File: src/rtl/uart_pkg.sv
// Shared UART definitions: transmit FSM states, parity selectors and line levels.
package uart_pkg;

  typedef enum logic [2:0] {
    IDLE,
    START,
    DATA,
    PARITY,
    STOP
  } state_e;

  localparam logic PAR_EVEN   = 1'b0;
  localparam logic PAR_ODD    = 1'b1;

  localparam logic START_BIT  = 1'b0;
  localparam logic STOP_BIT   = 1'b1;
  localparam logic IDLE_LEVEL = 1'b1;

endpackage : uart_pkg

File: src/rtl/uart_parity_calc.sv
// Combinational parity generator: even parity is the XOR of all data bits,
// odd parity is its inverse.
module uart_parity_calc
  import uart_pkg::*;
#(
  parameter int DATA_WIDTH = 8
) (
  input  logic [DATA_WIDTH-1:0] data_i,
  input  logic                  par_typ_i,
  output logic                  parity_o
);

  logic even_par;

  assign even_par = ^data_i;

  // Select even or odd parity from the requested type.
  always_comb begin
    // NOTE: every always_comb output gets a default first so no path leaves it unassigned (no latch).
    parity_o = even_par;
    case (par_typ_i)
      PAR_EVEN: parity_o = even_par;
      PAR_ODD:  parity_o = ~even_par;
      default:  parity_o = even_par;
    endcase
  end

endmodule : uart_parity_calc

File: src/rtl/uart_tx_serializer.sv
// UART transmitter: pops words from the FIFO read port and sends each as
// start bit, DATA_WIDTH data bits LSB-first, optional parity bit, stop bit.
// One frame bit per CLK cycle; back-to-back frames have no idle gap.
module uart_tx_serializer
  import uart_pkg::*;
#(
  parameter int DATA_WIDTH = 8
) (
  input  logic                  CLK,
  input  logic                  RST,
  input  logic [DATA_WIDTH-1:0] P_DATA,
  input  logic                  FIFO_EMPTY,
  input  logic                  PAR_EN,
  input  logic                  PAR_TYP,
  output logic                  RD_INC,
  output logic                  TX_OUT,
  output logic                  BUSY
);

  localparam int CNT_W = (DATA_WIDTH > 1) ? $clog2(DATA_WIDTH) : 1;
  localparam logic [CNT_W-1:0] LAST_BIT = CNT_W'(DATA_WIDTH - 1);

  state_e                state_q, state_d;
  logic [CNT_W-1:0]      cnt_q, cnt_d;
  logic [DATA_WIDTH-1:0] shift_q, shift_d;
  logic                  par_en_q, par_en_d;
  logic                  par_bit_q, par_bit_d;
  logic                  tx_out_q, tx_out_d;
  logic                  busy_q, busy_d;
  logic                  load_parity;

  // Parity is computed from the head word at load time, so the parity type
  // only matters on the load edge and is captured in par_bit_q.
  uart_parity_calc #(
    .DATA_WIDTH (DATA_WIDTH)
  ) u_parity (
    .data_i    (P_DATA),
    .par_typ_i (PAR_TYP),
    .parity_o  (load_parity)
  );

  // A word is accepted whenever the line is free or finishing its stop bit.
  assign RD_INC = ((state_q == IDLE) || (state_q == STOP)) && !FIFO_EMPTY;

  // Next-state, datapath and registered-output logic.
  always_comb begin
    state_d   = state_q;
    cnt_d     = cnt_q;
    shift_d   = shift_q;
    par_en_d  = par_en_q;
    par_bit_d = par_bit_q;

    case (state_q)
      IDLE: begin
        if (RD_INC) begin
          shift_d   = P_DATA;
          par_en_d  = PAR_EN;
          par_bit_d = load_parity;
          state_d   = START;
        end
      end
      START: begin
        cnt_d   = '0;
        state_d = DATA;
      end
      DATA: begin
        shift_d = shift_q >> 1;
        if (cnt_q == LAST_BIT) begin
          cnt_d   = '0;
          state_d = par_en_q ? PARITY : STOP;
        end else begin
          cnt_d = cnt_q + 1'b1;
        end
      end
      PARITY: begin
        state_d = STOP;
      end
      STOP: begin
        if (RD_INC) begin
          shift_d   = P_DATA;
          par_en_d  = PAR_EN;
          par_bit_d = load_parity;
          state_d   = START;
        end else begin
          state_d = IDLE;
        end
      end
      default: begin
        state_d = IDLE;
      end
    endcase

    // TX_OUT is registered, so it is driven from the state being entered.
    case (state_d)
      START:   tx_out_d = START_BIT;
      DATA:    tx_out_d = shift_d[0];
      PARITY:  tx_out_d = par_bit_d;
      STOP:    tx_out_d = STOP_BIT;
      default: tx_out_d = IDLE_LEVEL;
    endcase

    busy_d = (state_d != IDLE);
  end

  // State and datapath registers; reset returns the line to idle at once.
  always_ff @(posedge CLK or negedge RST) begin
    if (!RST) begin
      state_q   <= IDLE;
      cnt_q     <= '0;
      shift_q   <= '0;
      par_en_q  <= 1'b0;
      par_bit_q <= 1'b0;
      tx_out_q  <= IDLE_LEVEL;
      busy_q    <= 1'b0;
    end else begin
      // NOTE: non-blocking assignments so every flop samples pre-edge values.
      state_q   <= state_d;
      cnt_q     <= cnt_d;
      shift_q   <= shift_d;
      par_en_q  <= par_en_d;
      par_bit_q <= par_bit_d;
      tx_out_q  <= tx_out_d;
      busy_q    <= busy_d;
    end
  end

  assign TX_OUT = tx_out_q;
  assign BUSY   = busy_q;

endmodule : uart_tx_serializer
File: config.mk
export PLATFORM = ihp-sg13g2
export DESIGN_NAME = uart_tx_serializer
export DESIGN_NICKNAME = d
export VERILOG_FILES = /design/src/rtl/uart_pkg.sv /design/src/rtl/uart_parity_calc.sv /design/src/rtl/uart_tx_serializer.sv
export SDC_FILE = /design/constraint.sdc
export NUM_CORES = 1
export LEC_CHECK = 0
export BUFFER_PORTS_ARGS = -buffer_cell sg13g2_buf_2
export CELL_PAD_IN_SITES_DETAIL_PLACEMENT = 1
export CELL_PAD_IN_SITES_GLOBAL_PLACEMENT = 1
export CORE_MARGIN = 20
export CORE_UTILIZATION = 39
export DETAILED_ROUTE_END_ITERATION = 10
export PLACE_DENSITY_LB_ADDON = 0.1
export SETUP_SLACK_MARGIN = 0.4
export SYNTH_ARGS = -nofsm -noshare
export SYNTH_HDL_FRONTEND = slang
export SYNTH_SLANG_ARGS = --single-unit
File: constraint.sdc
create_clock -name CLK -period 0.9 [get_ports CLK]
set_input_delay 0.135 -clock CLK [delete_from_list [all_inputs] [get_ports CLK]]
set_output_delay 0.135 -clock CLK [all_outputs]
set_load 0.01 [all_outputs]
==> impl_metrics.tcl, run 1 <==
set metrics [dict create \
    cp_top_family "buffers and inverters" \
    grtUsageTotal_pct 4.53 \
    drv_fanout 0 \
    vdd.ir_drop.worst_mv 7.30 \
    pin_count 16 \
    violations "negative setup slack" \
    first_pass_iters 4 \
    die_h_um 104 \
    start_kind "register" \
    layout.nets 149 \
    crit_fanout 6 \
    fmax_ghz 1.08 \
    synth_top_area_share_pct 54.4 \
    syn_avg_cell_area_um2 17.1 \
    routed_wl_um 3240 \
    clk_pin_slew_worst_paths_ns 0.06 \
    skew_ns 0.00838 \
    antenna_found_initial 0 \
    cts_tree "done" \
    drc 0 \
    min_period_ns 0.928 \
    nWellTaps 0 \
    drt_iter0_drc 17 \
    status "finished, violations left" \
    first_global_vias 834 \
    hold_class "in2reg" \
    synth.distinct_cells 20 \
    port_buffers 15 \
    clock_latency_ns 0.20 \
    core-area_um2 3890 \
    whs_ns 0.0891 \
    syn2layout_area_growth_pct 28.7 \
    cts_sinks 18 \
    pwr-share-comb_pct 35.0 \
    clkPwrFrac_pct 10.1 \
    crit_chain "buf_2 > nand2b_1 > o21ai_1 > a22oi_1 > buf_1 > buf_1 > o21ai_1" \
    slew_headroom_pct 93.0 \
    syn-num-nets 108 \
    overflow 0 \
    max_stage_delay_ns 0.20 \
    wl_per_cell_um 23.6 \
    ant_nets 0 \
    sw_frac_of_total_pct 28.1 \
    path_buf_inv 3 \
    hold_violations 0 \
    yosys_warnings 1 \
    multi_input_area_um2 720 \
    die-width_um 104 \
    cts_hold_buf 0 \
    n_fill_cell 275 \
    cts_inserted_buffers 5 \
    ys_ff_latch 18 \
    slowest_stage "dfrbpq_2" \
    n_antenna_cell 0 \
    yosys.area.top_type "dfrbpq_1" \
    worst_slack_ns -0.0282 \
    grt_max_degree 9 \
    finalSetupViolations 3 \
    cp-end-kind "register" \
    p_leak_nw 113 \
    grt_pass1_wl_um 5200 \
    cp.arrival_ns 1.00 \
    drive_above_1_share_pct 38.7 \
    htreeDepth 2 \
    synthesis.area_um2 1620 \
    start_util_pct 41.7 \
    via_per_inst 5.74 \
    gp_congestion 0.504 \
    synthCells 95 \
    rsz0062_at_grt "true" \
    dp_hpwl_um 2310 \
    fin_crit_sh_pct 103 \
    maxCapViolCount 0 \
    vias 786 \
    internal-power_mw 2.26 \
    pwr_density_cell_nw_per_um2 1510 \
    worstPathRequired_ns 0.97 \
    clock-root-buffer "buf_2" \
    layoutNonFillerInstCount 137 \
    placed_cells 115 \
    p_seq_share_pct 54.9 \
    critical_path_class "reg2reg" \
    worst_slew_pin_slew_ns 0.176 \
    p_sw_mw 0.885 \
    cts_buffer_depth 2 \
    ys_seq_area_share_pct 54.4 \
    die_area_um2 10900 \
    seq_area_um2 891 \
    synth.area.top_cells "dfrbpq_1 54%, nand2_1 7.2%, xnor2_1 7.2%" \
    drv_slew 0 \
    rows 16 \
]
## routing by layer
layer | track usage (%) | wire length [um]
Metal2 | 11.8 | 1800
Metal3 | 6.97 | 1410
Metal4 | 0 | 30
Metal5 | 0 | 0
## stage by stage
step,power [mW],utilization (%),area (um2),setup slack [ns],TNS [ns]
final,3.15,53.7,2090,-0.0282,-0.0476
after global routing,3.33,53.7,2090,-0.0887,-0.712
after CTS,3.10,52.8,2050,-0.00784,-0.00874
after detailed placement,2.56,46.7,1820,0.00723,0
after global placement,2.52,46.7,1820,0.0340,0
after floorplan,2.34,-,1670,0.116,0
## state kept, by name, indices dropped and copies added, names as in the netlist
| signal | flops |
|---|---|
| BUSY | 1 |
| TX_OUT | 1 |
| cnt_q | 3 |
| par_bit_q | 1 |
| par_en_q | 1 |
| shift_q | 8 |
| state_q | 3 |
## final timing paths
check	start	endpoint	slack, ns	depth (start not counted)
setup / recovery	state_q[0]	shift_q[0]	-0.03	7
min in group asynchronous	RST	state_q[1]	0.18	1
max in group asynchronous	RST	TX_OUT	0.53	2
hold / removal	FIFO_EMPTY	BUSY	0.09	2
setup reg to reg	state_q[0]	shift_q[0]	-0.03	7
hold reg to reg	shift_q[5]	shift_q[5]	0.31	2
## cell usage after synthesis
cell and n:
xnor2_1 8, a22oi_1 8, nor2b_1 1, nand3_1 2, buf_4 1, buf_8 1
o21ai_1 6, nor2_1 6, inv_1 7, nand4_1 1, nand2b_1 4, mux2_1 1
a21oi_1 6, dfrbpq_1 18, nor2_2 3, nand2_1 16, nor3_1 2, or2_1 1
xor2_1 1, a21o_1 2
## logic make-up after synthesis
kind of cell | after synthesis | share of synthesized area, %
AO/OA/AOI/OAI | 22 | 13.6
XOR/XNOR | 9 | 8.06
multiplexers | 1 | 1.12
buffers and inverters | 9 | 4.70
AND/OR/NAND/NOR | 36 | 18.1
flip-flops | 18 | 54.4
## area by class of cell
type                       count  area share (%)
clock inverter                 2           0.521
inverter                       7            2.00
timing repair buffer          36            17.8
clock buffer                   6            2.52
multi-input combinational     68            34.5
sequential                    18            42.7
## power by group through the flow
stage | clock network (mW) | logic [mW] | registers (mW)
final | 0.318 | 1.10 | 1.73
after global routing | 0.357 | 1.22 | 1.75
after CTS | 0.326 | 1.04 | 1.73
after detailed placement | 0 | 0.779 | 1.78
after global placement | 0 | 0.748 | 1.77
after floorplan | 0 | 0.605 | 1.73
## cells in the final DEF, fill, tap and decap left out, types with 2 or more instances in the layout
| cell type | instances |
|---|---|
| dfrbpq_1 | 13 |
| nor2_1 | 4 |
| buf_8 | 4 |
| buf_1 | 11 |
| nand2b_1 | 4 |
| nand3_1 | 2 |
| a21oi_1 | 2 |
| nand2_2 | 3 |
| dfrbpq_2 | 5 |
| inv_1 | 7 |
| a22oi_1 | 8 |
| nor3_2 | 2 |
| nand2_1 | 13 |
| o21ai_1 | 6 |
| a21o_1 | 2 |
| inv_2 | 2 |
| xnor2_1 | 8 |
| a21oi_2 | 4 |
| buf_2 | 26 |
| nor2_2 | 5 |
## timing repair
action / CTS / global route
resized for setup: 16 / 4
setup buffers: 11 / 3
gates cloned: 0 / 0
pin swaps: 7 / 6
setup endpoints to repair: 21 / 21
Note: power is estimated with default switching activity, not from simulation.
==> inputs of run 2 (changes only) <==
--- a/config.mk
+++ b/config.mk
@@ -5,11 +5,13 @@
 export SDC_FILE = /design/constraint.sdc
 export NUM_CORES = 1
 export LEC_CHECK = 0
+export ABC_AREA = 1
 export BUFFER_PORTS_ARGS = -buffer_cell sg13g2_buf_2
 export CELL_PAD_IN_SITES_DETAIL_PLACEMENT = 1
 export CELL_PAD_IN_SITES_GLOBAL_PLACEMENT = 1
 export CORE_MARGIN = 20
 export CORE_UTILIZATION = 39
+export CTS_CLUSTER_DIAMETER = 150
 export DETAILED_ROUTE_END_ITERATION = 10
 export PLACE_DENSITY_LB_ADDON = 0.1
 export SETUP_SLACK_MARGIN = 0.4
==> impl_metrics.tcl, run 2 <==
set metrics [dict create \
    die_area_um2 10900 \
    largest_reg_flops 8 \
    finalSetupViolations 5 \
    cts_inserted_buffers 5 \
    hold_class "in2reg" \
    drive_above_1_share_pct 39.2 \
    cp.arrival_ns 1.04 \
    routed_wl_um 3450 \
    syn_avg_cell_area_um2 16.3 \
    crit_top_cell "nor2_2" \
    largest_register "shift_q" \
    core-area_um2 3890 \
    violations "negative setup slack" \
    grtUsageTotal_pct 4.62 \
    ant_nets 0 \
    htreeDepth 2 \
    reg_top3 "shift_q x8, cnt_q x3, state_q x3" \
    first_global_vias 879 \
    rr_worst_depth 9 \
    critical_path_class "reg2reg" \
    crit_chain "inv_2 > nand2_2 > nor2_2 > buf_2 > nor2_2 > a21oi_2 > nor2_2 > a21o_1 > a21oi_2" \
    first_pass_iters 4 \
    overflow 0 \
    fin_crit_sh_pct 107 \
    yosys_warnings 1 \
    worst_slack_ns -0.0618 \
    synthesis.area_um2 1630 \
    cts_tree "done" \
    dp_hpwl_um 2450 \
    r2r-end "TX_OUT" \
    ys_seq_area_share_pct 54.1 \
    max_stage_delay_ns 0.20 \
    layout.nets 161 \
    drv_slew 0 \
    drv_fanout 0 \
    slowest_stage "dfrbpq_2" \
    synth.area.top_cells "dfrbpq_1 54%, o21ai_1 6.1%, inv_1 5.7%" \
    antenna_found_initial 0 \
    rsz0062_at_grt "true" \
    final_cell_area_um2 2170 \
    rows 16 \
    grt_max_degree 9 \
    clock_latency_ns 0.19 \
    n_fill_cell 275 \
    drt_iter0_drc 49 \
    drc 0 \
    pwr_density_cell_nw_per_um2 1480 \
    hold_violations 0 \
    synth_top_area_share_pct 54.1 \
    cts_buffer_depth 2 \
    layout_common_cells "24 x buf_2, 18 x buf_1, 15 x inv_1" \
    start_kind "register" \
    gp_congestion 0.486 \
    critPathLaunch "state_q[2]" \
    metal3RoutedLength_um 1330 \
    status "finished, violations left" \
    clock-root-buffer "buf_2" \
    cp-end-kind "register" \
    ys.flop_type "dfrbpq_1" \
    synth.distinct_cells 22 \
    p_total_mw 3.20 \
    wl_per_cell_um 23.3 \
    syn-num-nets 113 \
    final_util_pct 55.7 \
    vdd.ir_drop.worst_mv 8.65 \
    min_period_ns 0.962 \
    whs_ns 0.109 \
    start_util_pct 41.9 \
    dp_slack_ns -0.0379 \
    port_buffers 15 \
    worstPathRequired_ns 0.98 \
    holdPathStages 3 \
    drt-metal2-wl_um 2110 \
    final_common_cell "buf_2" \
    min_to "par_en_q" \
    nWellTaps 0 \
    ff2ff_setup_slack_ns -0.06 \
    slew_headroom_pct 92.5 \
    die-width_um 105 \
    rr_startpoint "state_q[2]" \
    ys_ff_latch 18 \
    grt_pass1_wl_um 5290 \
    metal4WireLength_um 14 \
    placed_cell_area_um2 1880 \
    synthCells 100 \
    syn2layout_area_growth_pct 33.0 \
    cts_hold_buf 0 \
    clk_pin_slew_worst_paths_ns 0.06 \
    via_per_inst 5.47 \
    yosys.area.top_type "dfrbpq_1" \
    yosys-top-cells-count "18 x dfrbpq_1, 17 x inv_1, 12 x nand2_1, 11 x o21ai_1, 7 x a22oi_1" \
    fmax_ghz 1.04 \
    fin_tns_setup_ns -0.152 \
    maxCapViolCount 0 \
    cts_sinks 18 \
    pin_count 16 \
    yosysMostFrequentCell "dfrbpq_1" \
    worst_slew_pin_slew_ns 0.188 \
    layoutNonFillerInstCount 148 \
    p_leak_nw 105 \
    vias 810 \
    crit_fanout 4 \
    hold_start "PAR_EN" \
    n_antenna_cell 0 \
    die_h_um 105 \
    placed_cells 129 \
    skew_ns 0.00651 \
]
==> run 2: changes by cell type after synthesis, moves of 3 or more <==
cell and delta:
a21oi_1 -3, nand2_1 -4, o21ai_1 +5, xnor2_1 -3, inv_1 +10
==> run 2: cell families after synthesis <==
logic type	count (synthesis)	synth area share, %
simple gates	31	16.8
flops	18	54.1
xor+xnor	7	6.24
compound gates	23	14.1
mux	1	1.11
buf+inv	20	7.57
==> run 2: report_power, final <==
part / internal, mW / switching [mW]
combinational: 0.572 / 0.596
clock: 0.117 / 0.184
sequential: 1.61 / 0.123
==> run 2: how the worst max path moves through the flow <==
stage / slack [ns] / depth (start not counted) / to
after floorplan: 0.06 / 6 / TX_OUT
after global placement: -0.03 / 7 / TX_OUT
after detailed placement: -0.04 / 10 / TX_OUT
after CTS: -0.03 / 3 / RD_INC
after global routing: -0.16 / 6 / shift_q[0]
final: -0.06 / 9 / TX_OUT
==> run 2: area by class of cell <==
class / instances / area (um2) / area share [%]
Sequential cell: 18 / 893 / 41.2
Timing Repair Buffer: 43 / 435 / 20.1
Clock inverter: 2 / 10.9 / 0.503
Clock buffer: 5 / 45.4 / 2.09
Inverter: 18 / 111 / 5.11
Multi-Input combinational cell: 62 / 671 / 31.0
==> run 2: worst max-delay path, delay by kind of cell (launching register included) <==
kind / cells / cell delay [ns]
AND/OR/NAND/NOR: 4 / 0.25
flip-flops: 1 / 0.20
buffers and inverters: 2 / 0.15
AO/OA/AOI/OAI: 3 / 0.25
==> run 2: per-layer routing <==
layer,share of wire (%),GRT usage [%],vias up
Metal4,0.41,0,0
Metal5,0,0,-
Metal1,-,-,431
Metal3,38,6.56,2
Metal2,61,12.8,377
==> run 2: what timing repair did <==
item,4_1_cts,5_1_grt
resized for setup,17,11
setup buffers,5,7
setup endpoints to repair,21,21
pin swaps,7,6
